$ cat src/rtl/serial_subtractor_if.sv
// Operand/result handshake bundle for serial_subtractor.
// Optional OVF signal present when SERIAL_SUB_OVF_EN is defined.
interface serial_subtractor_if #(
  parameter int WIDTH = 4
);
  logic             in_valid;
  logic             in_ready;
  logic [WIDTH-1:0] a;
  logic [WIDTH-1:0] b;
  logic             bin;
  logic             out_valid;
  logic             out_ready;
  logic [WIDTH-1:0] diff;
  logic             bout;
  logic             busy;
`ifdef SERIAL_SUB_OVF_EN
  logic             ovf;
`endif

  modport master (
    output in_valid, a, b, bin, out_ready,
    input  in_ready, out_valid, diff, bout, busy
`ifdef SERIAL_SUB_OVF_EN
    , input ovf
`endif
  );

  modport slave (
    input  in_valid, a, b, bin, out_ready,
    output in_ready, out_valid, diff, bout, busy
`ifdef SERIAL_SUB_OVF_EN
    , output ovf
`endif
  );
endinterface

$ cat src/rtl/serial_subtractor.sv
// Bit-serial subtractor: one bit per clock through a single borrow flop.
// Define SERIAL_SUB_OVF_EN to add the two's-complement OVF output.
module serial_subtractor #(
  parameter int WIDTH = 4
) (
  input logic           clk,
  input logic           rst_n,
  serial_subtractor_if.slave bus
);

  localparam int CW = (WIDTH > 1) ? $clog2(WIDTH) : 1;

  typedef enum logic [1:0] {
    IDLE,
    SHIFT,
    DONE
  } state_e;

  state_e           state_q, state_d;
  logic [WIDTH-1:0] a_q, a_d;
  logic [WIDTH-1:0] b_q, b_d;
  logic [WIDTH-1:0] res_q, res_d;
  logic [WIDTH-1:0] diff_q, diff_d;
  logic [CW-1:0]    cnt_q, cnt_d;
  logic             brw_q, brw_d;
  logic             bout_q, bout_d;
  logic             ov_q, ov_d;
`ifdef SERIAL_SUB_OVF_EN
  logic             ovf_q, ovf_d;
`endif

  logic             a_i, b_i;
  logic             d_bit;
  logic             brw_nx;
  logic [WIDTH-1:0] res_nx;

  assign a_i    = a_q[0];
  assign b_i    = b_q[0];
  assign d_bit  = a_i ^ b_i ^ brw_q;
  assign brw_nx = (~a_i & b_i) | (~a_i & brw_q) | (b_i & brw_q);
  assign res_nx = {d_bit, res_q[WIDTH-1:1]};

  // Next-state and datapath: latch, shift one bit, publish, hand off
  always_comb begin
    state_d = state_q;
    a_d     = a_q;
    b_d     = b_q;
    res_d   = res_q;
    diff_d  = diff_q;
    cnt_d   = cnt_q;
    brw_d   = brw_q;
    bout_d  = bout_q;
    ov_d    = ov_q;
`ifdef SERIAL_SUB_OVF_EN
    ovf_d   = ovf_q;
`endif
    unique case (state_q)
      IDLE: begin
        if (bus.in_valid) begin
          a_d     = bus.a;
          b_d     = bus.b;
          brw_d   = bus.bin;
          cnt_d   = '0;
          ov_d    = 1'b0;
          state_d = SHIFT;
        end
      end
      SHIFT: begin
        a_d   = a_q >> 1;
        b_d   = b_q >> 1;
        res_d = res_nx;
        brw_d = brw_nx;
        cnt_d = cnt_q + CW'(1);
        if (cnt_q == CW'(WIDTH - 1)) begin
          diff_d  = res_nx;
          bout_d  = brw_nx;
          ov_d    = 1'b1;
`ifdef SERIAL_SUB_OVF_EN
          ovf_d   = brw_q ^ brw_nx;
`endif
          state_d = DONE;
        end
      end
      DONE: begin
        if (bus.out_ready) begin
          ov_d    = 1'b0;
          state_d = IDLE;
        end
      end
      default: state_d = IDLE;
    endcase
  end

  // State and result registers, cleared asynchronously
  always_ff @(posedge clk or negedge rst_n) begin
    if (!rst_n) begin
      state_q <= IDLE;
      a_q     <= '0;
      b_q     <= '0;
      res_q   <= '0;
      diff_q  <= '0;
      cnt_q   <= '0;
      brw_q   <= 1'b0;
      bout_q  <= 1'b0;
      ov_q    <= 1'b0;
`ifdef SERIAL_SUB_OVF_EN
      ovf_q   <= 1'b0;
`endif
    end else begin
      state_q <= state_d;
      a_q     <= a_d;
      b_q     <= b_d;
      res_q   <= res_d;
      diff_q  <= diff_d;
      cnt_q   <= cnt_d;
      brw_q   <= brw_d;
      bout_q  <= bout_d;
      ov_q    <= ov_d;
`ifdef SERIAL_SUB_OVF_EN
      ovf_q   <= ovf_d;
`endif
    end
  end

  assign bus.in_ready  = (state_q == IDLE);
  assign bus.busy      = (state_q != IDLE);
  assign bus.out_valid = ov_q;
  assign bus.diff      = diff_q;
  assign bus.bout      = bout_q;
`ifdef SERIAL_SUB_OVF_EN
  assign bus.ovf       = ovf_q;
`endif

endmodule

$ cat src/flat_wrapper.sv
// flat-port wrapper written by rule: the top's interface ports become plain ports
module serial_subtractor_flat 
#(
  parameter int WIDTH = 4
)
  (clk, rst_n, bus_in_valid, bus_a, bus_b, bus_bin, bus_out_ready, bus_in_ready, bus_out_valid, bus_diff, bus_bout, bus_busy);
  serial_subtractor_if #(.WIDTH(WIDTH)) bus_i ();
  input logic clk;
  input logic rst_n;
  input wire logic [$bits(bus_i.in_valid)-1:0] bus_in_valid;
  input wire logic [$bits(bus_i.a)-1:0] bus_a;
  input wire logic [$bits(bus_i.b)-1:0] bus_b;
  input wire logic [$bits(bus_i.bin)-1:0] bus_bin;
  input wire logic [$bits(bus_i.out_ready)-1:0] bus_out_ready;
  output wire logic [$bits(bus_i.in_ready)-1:0] bus_in_ready;
  output wire logic [$bits(bus_i.out_valid)-1:0] bus_out_valid;
  output wire logic [$bits(bus_i.diff)-1:0] bus_diff;
  output wire logic [$bits(bus_i.bout)-1:0] bus_bout;
  output wire logic [$bits(bus_i.busy)-1:0] bus_busy;
  assign bus_i.in_valid = bus_in_valid;
  assign bus_i.a = bus_a;
  assign bus_i.b = bus_b;
  assign bus_i.bin = bus_bin;
  assign bus_i.out_ready = bus_out_ready;
  assign bus_in_ready = bus_i.in_ready;
  assign bus_out_valid = bus_i.out_valid;
  assign bus_diff = bus_i.diff;
  assign bus_bout = bus_i.bout;
  assign bus_busy = bus_i.busy;
  serial_subtractor #(.WIDTH(WIDTH)) u_core (.clk(clk), .rst_n(rst_n), .bus(bus_i));
endmodule
$ cat config.mk
export PLATFORM = asap7
export DESIGN_NAME = serial_subtractor_flat
export DESIGN_NICKNAME = d
export VERILOG_FILES = /design/src/rtl/serial_subtractor_if.sv /design/src/rtl/serial_subtractor.sv /design/src/flat_wrapper.sv
export SDC_FILE = /design/constraint.sdc
export NUM_CORES = 1
export LEC_CHECK = 0
export ABC_AREA = 1
export BUFFER_PORTS_ARGS = -buffer_cell BUFx2_ASAP7_75t_R
export CAP_MARGIN = 20
export CORE_MARGIN = 1
export CORE_UTILIZATION = 50
export CORNER = BC
export DETAILED_ROUTE_END_ITERATION = 6
export GPL_ROUTABILITY_DRIVEN = 1
export PLACE_DENSITY = 0.74
export SYNTH_ARGS = -nofsm -noshare
export SYNTH_HDL_FRONTEND = slang
export SYNTH_SLANG_ARGS = --single-unit
$ cat constraint.sdc
# times in ps, capacitances in fF
create_clock -name clk -period 330 [get_ports clk]
set_clock_uncertainty 10 [all_clocks]
set_input_delay 33 -clock clk [delete_from_list [all_inputs] [get_ports clk]]
set_output_delay 33 -clock clk [all_outputs]
set_load 0.5 [all_outputs]
==> reports/summary.md, run 1 <==
After clock tree synthesis, the setup repair step added 0 buffers. Across all register-to-register paths, the minimum setup slack is 134 ps. The number of diodes added for antenna fixing was 0. Across the VDD grid, the largest voltage drop is 12,400 µV. After the last flow step, the layout net total stands at 170. The run finished with clean final reports.

TritonCTS built the clock tree. The critical path is of the flip-flop to output port type. Counting the fill cells in the layout gives 183. Of the total power, the share spent switching nets is 43.55%. The via count of the first global-routing pass is 1,055. Count of synthesis-stage warnings from yosys: 1. The internal power of the cells totals 302.8 µW. The netlist uses 23 different library cells. The die is 7.712 µm tall. Headroom to the max-slew limit came out at 77.92%. The tools report the number of standard-cell rows in the floorplan as 20. The first routing iteration left 7 violations.

For this block, the routed nets add up to 253 µm of wire. The die is 7.712 µm wide. The global placement routability congestion is 0.4812, and the clock insertion delay at the later pin of the skew report is 35 ps.

For the worst flop-to-flop path, the logic depth is 4. The synthesis-to-layout area growth works out to 24.58%. In this run the power density over the cells is 26,390 nW/µm². The reported leakage power was 0.008408 µW. The startpoint of the tightest hold check path was bus_in_valid. The logs give 456 µm for the wire length of the first global-routing pass and 52.2% for the part of the total power dissipated in combinational logic. The clock power share was 8.6%; the number of iterations in the first detailed-routing pass was 2. The cell sitting at the root of the clock tree is a BUFx2_ASAP7_75t_R. The peak fanout along the critical path works out to 6. For the arrival time of data at the critical path endpoint, the log shows 158 ps. The run gives 1 as the H-tree depth.

The count of final hold-check violations came out at 0. The pin count of the biggest net entering global routing is 23, and the average instance area after synthesis is 0.1569 µm². End point of the worst hold path: u_core.state_q[0]$_DFFE_PN0P_. TritonCTS created 3 clock buffers. The HPWL after detailed placement was 193.5 µm; the overall overflow remaining after global route was 0. The tools report the final sum of negative setup slack as 0 ps. The transition time at the pin with the least slew margin was 70.66 ps; the clock transition at the registers of the reported paths was 29 ps. The synthesized instance count is 104. The number of pins with negative max-slew slack in the final report was 0.

The tightest min-delay check is of the primary input to flip-flop type. The average via count per standard cell is 5.400, and the number of synthesized register bits is 22. Nature of the critical path startpoint: a flip-flop.

The utilization after layout came out at 66.38%. In this run the cell area of the synthesized design comes to 16.32 µm². The fraction of final layout cells sized beyond drive strength 1 was 32.26%.

In this run the deepest clock path goes through 2 buffers. The via total after detailed routing was 1,053; the share of synthesized area occupied by flip-flops and latches was 51.12%. The end of the worst register-to-register path was u_core.brw_q$_DFFE_PN0P_. The global-route usage over all layers is 5.951%, and the shortest clock period the worst path allows after layout is 201.0 ps.

Reg-to-reg critical path startpoint: u_core.state_q[1]$_DFFE_PN0P_. The die covers 59.47 µm². Data on the critical path is required at its endpoint by 287 ps.

Based on the critical path, the design can be clocked at up to 4976 MHz. For this design the total switching power over the nets is 233.6 µW. The core region is 30.62 µm². The run gives 0 as the post-detailed-route DRC marker count. Count of pins on the block boundary: 21. The category of the worst setup path capture point was an output port.

The starting density of the core was 53.29%. The number of failing setup endpoints in the final timing report is 0, and the average wire per standard cell is 1.297 µm. Setup repair after global routing left no endpoint under its margin. The number of max-cap violations was 0; the part of the cycle the worst path needs was 60.90%.

The worst hold path passes through 2 cells. Sequential cells account for 39.3% of the total power. The tools report the count of cells resized by post-cts repair as 0.

Once detail routing completed, the nets flagged for antenna violations numbered 0. The count of port buffers added during placement is 20. The clock drives 22 sinks.
## registers in the layout, summed over array words and instances, names as in the netlist
| signal | flops |
|---|---|
| u_core.bus.out_valid | 1 |
| u_core.a_q | 4 |
| u_core.bus.bout | 1 |
| u_core.res_q | 3 |
| u_core.b_q | 4 |
| u_core.brw_q | 1 |
| u_core.cnt_q | 2 |
| u_core.state_q | 2 |
| u_core.bus.diff | 4 |
## cell families after synthesis
| logic type | after synthesis | share of synthesized area [%] |
|---|---|---|
| flops | 22 | 51.12 |
| simple gates | 29 | 17.52 |
| buf+inv | 19 | 7.864 |
| compound gates | 32 | 21.98 |
| fa+ha+maj | 1 | 1.251 |
| other cells | 1 | 0.2681 |
## layout by cell type (no fill, tap or decap)
master and instances:
AO22x1_ASAP7_75t_R 5, NAND2x1_ASAP7_75t_R 9, AND2x2_ASAP7_75t_R 6, AO21x1_ASAP7_75t_R 5, NOR3x1_ASAP7_75t_R 2, INVx5_ASAP7_75t_R 1
BUFx2_ASAP7_75t_R 32, INVx1_ASAP7_75t_R 13, NAND2x2_ASAP7_75t_R 2, FAx1_ASAP7_75t_R 1, NOR2x1_ASAP7_75t_R 8, TIEHIx1_ASAP7_75t_R 22
INVx2_ASAP7_75t_R 1, OAI21x1_ASAP7_75t_R 11, NOR2x2_ASAP7_75t_R 1, AOI21x1_ASAP7_75t_R 6, AND3x1_ASAP7_75t_R 1, INVx3_ASAP7_75t_R 2
AO21x2_ASAP7_75t_R 1, OA21x2_ASAP7_75t_R 4, DFFASRHQNx1_ASAP7_75t_R 22
## what timing repair did
action / CTS / global route
endpoints found under the setup margin: 0 / 0
endpoints found under the hold margin: 30 / 0
hold buffers: 9 / 0
## critical path, cell delays in order (launching register included)
cell                     delay (ps)
DFFASRHQNx1_ASAP7_75t_R          71
NAND2x1_ASAP7_75t_R              25
INVx1_ASAP7_75t_R                11
BUFx2_ASAP7_75t_R                15
## how the worst max path moves through the flow
stage | depth (start not counted) | from | endpoint
final | 3 | u_core.state_q[1]$_DFFE_PN0P_ | bus_in_ready
after global routing | 3 | u_core.state_q[1]$_DFFE_PN0P_ | bus_in_ready
after floorplan | 5 | u_core.state_q[0]$_DFFE_PN0P_ | u_core.a_q[1]$_DFFE_PN0P_
after CTS | 3 | u_core.state_q[1]$_DFFE_PN0P_ | bus_in_ready
after global placement | 4 | u_core.state_q[1]$_DFFE_PN0P_ | u_core.brw_q$_DFFE_PN0P_
after detailed placement | 4 | u_core.state_q[1]$_DFFE_PN0P_ | u_core.brw_q$_DFFE_PN0P_
## area by class of cell
cell class	count	area, µm²	share of cell area (%)
flip-flops and latches	22	8.340	41.03
multi-input cells	62	6.648	32.71
repair buffers	29	2.114	10.40
well taps	40	1.166	5.739
tie cells	22	0.9623	4.735
inverters	16	0.8019	3.945
clock buffers	3	0.2187	1.076
clock inverters	1	0.07290	0.3587
## power groups by stage
stage / sequential (µW) / combinational [µW] / clock, µW
after floorplan: 205 / 262 / 0
after global placement: 214 / 275 / 0
after detailed placement: 214 / 279 / 0
after CTS: 211 / 282 / 47.0
after global routing: 214 / 296 / 50.3
final: 211 / 280 / 46.0
## synthesized netlist by cell type (all sizes together)
library cell  number  area, µm²
AND2               6     0.5249
AND3               1    0.08748
AO21               6     0.5395
AO22               5     0.6561
AOI21              6     0.6998
BUF                3     0.4811
DFFASRHQN         22      8.340
FA                 1     0.2041
INV               16     0.8019
NAND2             11      1.079
NOR2               9     0.8456
NOR3               2     0.3208
OA21               4     0.4082
OAI21             11      1.283
TIEHI              1    0.04374
## stage by stage
stage	worst slack (ps)	hold slack (ps)	cell area [µm²]	power, µW	cells
finish	129.0	2.949	20.32	536.5	195
global route	122.1	1.274	20.32	560.4	195
global placement	141.8	27.98	19.38	488.8	182
CTS	127.7	2.325	20.32	540.6	195
floorplan	169.1	6.097	17.23	467.3	125
detailed placement	139.5	28.42	19.38	493.8	182
## metal layers
| metal | vias up | wire (µm) | global-route usage [%] | part of all wire, % |
|---|---|---|---|---|
| M7 | - | 0 | 0 | 0 |
| M6 | 0 | 0 | 0 | 0 |
| M1 | 409 | - | - | - |
| M4 | 13 | 19 | 1.962 | 7.5 |
| M5 | 0 | 10 | 1.860 | 4.0 |
| M3 | 47 | 132 | 13.15 | 52 |
| M2 | 584 | 90 | 11.96 | 36 |
Power figures use the tool's default switching activity.
==> run 2, diff against run 1 <==
==> constraint.sdc (replaced) <==
# times in ps, capacitances in fF
create_clock -name clk -period 200 [get_ports clk]
set_clock_uncertainty 10 [all_clocks]
set_input_delay 20 -clock clk [delete_from_list [all_inputs] [get_ports clk]]
set_output_delay 20 -clock clk [all_outputs]
set_load 0.5 [all_outputs]
==> run 2 against run 1 <==
Non-clock buffer count rose by 13. Count of clock-buffer cells in the layout did not move. Combinational power rose by 69%. Hold slack improved by 0.67 ps. Cell count rose by 6.2%. Sequential power rose by 64%. Largest cell class unchanged.
==> reports/summary.md, run 2 (synthesis gave the netlist of run 1 again) <==
The flow ran to the end, and the final reports show no timing, DRC or antenna violations. The synthesis-to-layout area growth was 30.03%; the count of cells resized by post-cts repair was 0. The total power divided by cell area is 41,790 nW/µm², and the average via count per standard cell is 5.290.

The number of pins with negative max-slew slack in the final report came out at 0. Kind of cell with the highest combined delay on the critical path: flip-flops. The worst stage delay on the critical path works out to 70 ps.

The tools report the number of fill cells in the layout as 177. Cells with a size suffix above 1 make up 37.13% of the layout. The tools report the global placement routability congestion as 0.4724. The library cells used most frequently in the layout, excluding fill and tap cells, are BUFx2_ASAP7_75t_R (44), DFFASRHQNx1_ASAP7_75t_R (22), TIEHIx1_ASAP7_75t_R (22), INVx1_ASAP7_75t_R (13), OAI21x1_ASAP7_75t_R (11). The count of port buffers added during placement is 20. The non-filler instance count after layout is 207, and the number of buffers added for setup after CTS is 0. The tools report the number of sinks driven by the clock tree as 22. Walking the worst path, the cells encountered are INVx5, NOR2x2, NAND2x2, AO22x1. The multi-input combinational cells in the finished layout cover a total of 6.648 µm². The tools report the count of final hold-check violations as 0. After legalization and detailed placement, the total HPWL measured 197.6 µm. Pin placement for this block handled 21 I/O pins. By startpoint and endpoint, the worst setup path is classified as flip-flop to flip-flop. STA classifies the critical path startpoint as a flip-flop.

The first global-routing pass estimated 456 µm of wire. The analysis attributes to cell leakage a power of 0.008946 µW. The smallest clock period supported by the final layout is computed as 191.0 ps. Critical path data required time: 212 ps. Entering global routing, the biggest net connects 23 pins.

The number of buffers and inverters on the critical path is 1, and the maximum buffer depth of the clock tree is 2. The tools report the number of diodes added for antenna fixing as 0. Once detail routing completed, the nets flagged for antenna violations numbered 0.

Setup repair after global routing left no endpoint under its margin. The die covers 59.47 µm². For the overall overflow remaining after global route, the log shows 0. The H-tree depth was 1; the transition time at the pin with the least slew margin was 72.33 ps. The number of clock buffers added by TritonCTS is 3.

After clock tree synthesis, the clock-pin slew on the worst setup and hold paths is 25 ps. Row generation in the floorplan step produced 20 rows. The tools report the number of max-cap violations as 0. The commonest non-fill, non-tap cell in the layout was BUFx2_ASAP7_75t_R. The worst register-to-register path has a setup slack of 9 ps. In the routed design, unresolved DRC markers number 0.

At the worst endpoint, the arrival time is 203 ps. The height of the chip was 7.712 µm. The area used by sequential logic in the layout was 8.340 µm²; the headroom to the max-slew limit was 77.40%. The routed layout has 1,095 vias. The root buffer cell was BUFx2_ASAP7_75t_R. The maximum resistive drop on vdd came out at 17,690 µV.

Once the floorplan was initialized, standard cells occupied 53.29% of the core. The cell with the largest stage delay on the worst path is DFFASRHQNx1_ASAP7_75t_R. After detailed routing, the average wire length per cell comes to 1.237 µm.

Placeable core region: 30.62 µm². In this run the worst path has a maximum fanout of 16. For this block, the routed nets add up to 256 µm of wire.

At the later pin of the worst-skew pair, clock insertion delay measures 34 ps. The logs give 183 for the instance count after placement with tap cells included and 5234 MHz for the maximum operating frequency. Horizontal die dimension: 7.712 µm. STA classifies the critical path endpoint as a flip-flop. Setup violations remaining at the end of the flow were counted as 0. The tools report the global-route usage over all layers as 5.968%. Timing analysis after detailed placement gives a worst setup slack of 14.59 ps.

The path class of the tightest hold or removal check is primary input to asynchronous set/reset pin. For this run, the post-layout net count is 183. In the post-route analysis, the smallest setup slack over all paths is 8.953 ps. Adding up every negative setup slack in the final design gives 0 ps. Via count of the first global-routing pass: 1,091.

The tools report the starting DRC count in detailed routing as 15. TritonCTS built the clock tree. The part of the cycle the worst path needs is 95.52%. The tools report the number of iterations in the first detailed-routing pass as 2.
[run 2: area by class of cell]
class	count	share of cell area, %
timing repair buffer	42	14.50
multi-input combinational	62	31.34
inverter	16	3.780
tap	40	5.498
clock buffer	3	1.031
sequential	22	39.31
tie	22	4.536
[run 2: path summary, 6_finish.rpt]
kind | depth (start not counted) | endpoint | from
min reg2reg | 1 | u_core.bus.out_valid$_DFFE_PN0P_ | u_core.bus.out_valid$_DFFE_PN0P_
max in group asynchronous | 3 | u_core.state_q[1]$_DFFE_PN0P_ | rst_n
min in group clk | 3 | u_core.state_q[0]$_DFFE_PN0P_ | bus_in_valid
max | 4 | u_core.bus.bout$_DFFE_PN0P_ | u_core.state_q[1]$_DFFE_PN0P_
max reg2reg | 4 | u_core.bus.bout$_DFFE_PN0P_ | u_core.state_q[1]$_DFFE_PN0P_
min | 3 | u_core.b_q[0]$_DFFE_PN0P_ | rst_n
[run 2: what timing repair did]
action | 4_1_cts | 5_1_grt
hold buffers | 21 | 0
setup endpoints to repair | 0 | 0
hold endpoints to repair | 33 | 0
[run 2: stage by stage]
| stage | hold WS (ps) | util, % | area (µm²) | power [µW] |
|---|---|---|---|---|
| detailed placement | 21.52 | 63.57 | 19.46 | 820.2 |
| global route | 2.187 | 69.29 | 21.21 | 925.9 |
| finish | 3.621 | 69.29 | 21.21 | 886.5 |
| global placement | 21.46 | 63.57 | 19.46 | 812.5 |
| floorplan | -6.904 | - | 17.23 | 771.0 |
| CTS | 3.980 | 69.29 | 21.21 | 893.6 |
[run 2: worst reg2reg max path, delay by kind of cell (launching register included)]
kind,cells,stage delay [ps]
and+or+nand+nor,2,64
buffers and inverters,1,13
DFF,1,70
AOI/OAI and AO/OA,1,22
[run 2: where the power goes]
group | switching (µW) | leakage, µW | internal [µW]
combinational | 263 | 0.00629 | 209
clock | 46.5 | 0.000130 | 20.6
sequential | 71.1 | 0.00252 | 276
[run 2: per-layer routing]
metal  routed length, µm  track usage (%)  vias to the layer above  share of wire, %
M1                     -                -                      434                 -
M2                    88            12.46                      585                34
M3                   128            12.51                       62                50
M4                    25            1.752                       14               9.8
M5                    13            2.504                        0               5.1
M6                     0                0                        0                 0
M7                     0                0                        -                 0
==> run 3, diff against run 2 <==
--- a/config.mk
+++ b/config.mk
@@ -5,7 +5,6 @@
 export SDC_FILE = /design/constraint.sdc
 export NUM_CORES = 1
 export LEC_CHECK = 0
-export ABC_AREA = 1
 export BUFFER_PORTS_ARGS = -buffer_cell BUFx2_ASAP7_75t_R
 export CAP_MARGIN = 20
 export CORE_MARGIN = 1
==> run 3 against run 2 <==
Setup slack improved by 4.9 ps. Total power down 2.8%. Core utilization shrank 4.8 points. Critical endpoint is now bus_in_ready. Sequential cell count stayed put. Critical path type is now flip-flop to output port. Critical path depth did not move. Combinational power fell by 9.7%.
==> reports/summary.md, run 3 <==
The class of the tightest hold or removal check was primary input to asynchronous set/reset pin. The async set-reset flop share out of synthesis was 100.0%. The synthesized instance count is 105, and the placeable core region is 32.76 µm². In this run the power density over the cells is 40,770 nW/µm².

For this run, the total global-route usage over all layers was measured as 6.361%. The run gives 1 as the H-tree depth. The run gives 2 as the maximum buffer depth of the clock tree.

The number of buffers created by CTS is 3, and the global placement routability congestion is 0.4607. The run gives 0 as the count of final hold-check violations. The wire length of the first global-routing pass is 486 µm. The routed wire length was 295 µm. The placed instance area was 19.81 µm²; the part of the cycle the worst path needs was 93.09%. The die covers 61.04 µm².

The peak fanout along the critical path was 8. 21 I/O pins were placed. Of all cell types, the one taking the most synthesized area is DFFASRHQNx1_ASAP7_75t_R. The nature of the critical path startpoint was a flip-flop. After floorplanning, the core was divided into 21 placement rows.

The run gives 22 as the number of sinks driven by the clock tree. The design draws 862.0 µW. With fillers left out, the area of the finished cells amounts to 21.14 µm². From bottom edge to top edge, the die measures 7.813 µm.

TritonCTS built the clock tree. Counting flops and latches in the post-synthesis netlist gives 22. After legalization and detailed placement, the total HPWL measured 220.8 µm. For the number of routed nets with antenna violations, the log shows 0. The synthesized netlist contains 30 unique library cells. The commonest non-fill, non-tap cell in the layout was BUFx2_ASAP7_75t_R.

The worst-case IR drop observed on VDD is 19,600 µV. The transition time at the pin with the least slew margin is 70.84 ps, and the number of pins with negative max-slew slack in the final report is 0. The tools report the overall overflow remaining after global route as 0. The flow ran to the end, and the final reports show no timing, DRC or antenna violations. The post-detailed-route DRC marker count came out at 0. The number of iterations in the first detailed-routing pass was 4; the fraction of final layout cells sized beyond drive strength 1 was 35.00%. The average instance area after synthesis came out at 0.1609 µm².

At the worst endpoint, the required time is 170 ps. Dividing the detail-routed via count by the number of cells gives 5.525. In this run the tool buffered the top-level ports with 20 buffer cells. By area the synthesized netlist is led by DFFASRHQNx1_ASAP7_75t_R (49%), AOI221x1_ASAP7_75t_R (8.5%), INVx1_ASAP7_75t_R (4.9%). Setup violations remaining at the end of the flow were counted as 0. The average wire per standard cell is 1.460 µm, and the headroom to the max-slew limit is 77.86%. The logs give 23 for the pin count of the biggest net entering global routing and 51.58% for the starting density of the core.

From synthesis to final layout, the design area changed by 25.11%. The via total after detailed routing is 1,116. The most repeated cell in the gate-level netlist after synthesis is DFFASRHQNx1_ASAP7_75t_R.

Hold is met by 2.885 ps. The final sum of negative setup slack was 0 ps; the shortest clock period the worst path allows after layout was 186.2 ps. The root buffer cell is BUFx2_ASAP7_75t_R. For the number of diodes added for antenna fixing, the log shows 0. In the layout the commonest cells are BUFx2_ASAP7_75t_R (36), DFFASRHQNx1_ASAP7_75t_R (22), TIEHIx1_ASAP7_75t_R (22), INVx1_ASAP7_75t_R (19), AND3x1_ASAP7_75t_R (8). After the last flow step, the layout net total stands at 175. For this run, the top clock speed supported by timing is 5371 MHz. The most used flip-flop cell after synthesis is DFFASRHQNx1_ASAP7_75t_R. The area fraction of the dominant cell type after synthesis is 49.35%. At the later pin of the worst-skew pair, clock insertion delay measures 35 ps.

After clock tree synthesis, the repair step resized 0 gates. Kind of critical path: flip-flop to output port. The tool flagged a number of max-cap violations equal to 0. In the synthesized netlist, the cells that appear most often are DFFASRHQNx1_ASAP7_75t_R (22), INVx1_ASAP7_75t_R (19), AND3x1_ASAP7_75t_R (8), AOI21x1_ASAP7_75t_R (7), AOI221x1_ASAP7_75t_R (7). The via count of the first global-routing pass was 1,109. In this run the horizontal extent of the chip is 7.813 µm.

Setup repair after global routing left no endpoint under its margin. The run gives 16.90 µm² as the post-synthesis cell area. The worst setup path is captured at an output port.

The tools report the arrival time of data at the critical path endpoint as 156 ps. The analysis attributes to cell leakage a power of 0.008822 µW. After the first detailed-routing iteration, the DRC count stood at 26. The share of the Yosys chip area taken by registers is 49.35%.

The count of synthesis-stage warnings from yosys is 1, and the clock transition at the registers of the reported paths is 28 ps.
run 3: cell count changes after synthesis, moves of 6 or more:
cell                  previous run  this run
AND3x1_ASAP7_75t_R               1         8
AOI221x1_ASAP7_75t_R             0         7
INVx1_ASAP7_75t_R               13        19
NAND2x1_ASAP7_75t_R              9         1
NOR2x1_ASAP7_75t_R               8         2
OAI21x1_ASAP7_75t_R             11         1
run 3: kinds of logic (layout without fill, tap and decap cells):
logic type	Yosys count	in the layout	share of synthesized area, %
AO/OA/AOI/OAI	27	27	22.95
buffers and inverters	30	64	12.51
other	1	22	0.2588
AND/OR/NAND/NOR	24	24	13.72
adder cells (fa/ha/maj)	1	1	1.208
flip-flops	22	22	49.35
run 3: worst max-delay path, stage by stage (launching register included):
cell                     delay (ps)
DFFASRHQNx1_ASAP7_75t_R          56
BUFx3_ASAP7_75t_R                25
NAND2x2_ASAP7_75t_R              13
INVx3_ASAP7_75t_R                10
BUFx2_ASAP7_75t_R                15
run 3: final cells by class:
cell class | count | area [µm²]
clock buffers | 3 | 0.2187
clock inverters | 1 | 0.07290
fillers | 166 | 11.62
inverters | 23 | 1.166
multi-input cells | 52 | 6.401
flip-flops and latches | 22 | 8.340
well taps | 42 | 1.225
tie cells | 22 | 0.9623
repair buffers | 37 | 2.756
run 3: metal layers:
metal	up-vias	wire length, µm	GRT usage (%)
M1	440	-	-
M2	612	103	13.35
M3	51	155	13.76
M4	13	24	2.014
M5	0	11	1.945
M6	0	0	0
M7	-	0	0
run 3: through the flow:
step / setup WS (ps) / utilization (%) / cells
2_1_floorplan: 48.08 / - / 126
3_3_place_gp: 30.13 / 60.48 / 184
3_5_place_dp: 28.16 / 60.48 / 184
4_1_cts: 2.087 / 64.26 / 201
5_1_grt: 7.113 / 64.53 / 202
6_report: 13.81 / 64.53 / 202
run 3: path summary, 6_finish.rpt:
check / from / to / slack (ps) / cells after the start
min in group clk: bus_in_valid / u_core.b_q[1]$_DFFE_PN0P_ / 5 / 3
setup / recovery: u_core.state_q[0]$_DFFE_PN0P_ / bus_in_ready / 14 / 4
max in group asynchronous: rst_n / u_core.cnt_q[1]$_DFFE_PN0P_ / 160 / 3
hold / removal: rst_n / u_core.bus.bout$_DFFE_PN0P_ / 3 / 3
hold reg to reg: u_core.bus.diff[0]$_DFFE_PN0P_ / u_core.bus.diff[0]$_DFFE_PN0P_ / 30 / 1
setup reg to reg: u_core.state_q[0]$_DFFE_PN0P_ / u_core.cnt_q[1]$_DFFE_PN0P_ / 23 / 3
run 3: what timing repair did:
| item | in CTS | in global routing |
|---|---|---|
| endpoints found under the hold margin | 33 | 0 |
| endpoints found under the setup margin | 0 | 1 |
| setup buffers | 0 | 1 |
| hold buffers | 13 | 0 |
run 3: power by group:
group          internal (µW)  switching (µW)  leakage, µW
logic                    201             225      0.00604
clock network           23.4            52.1     0.000179
registers                287            73.1      0.00261
total                    512             350      0.00882
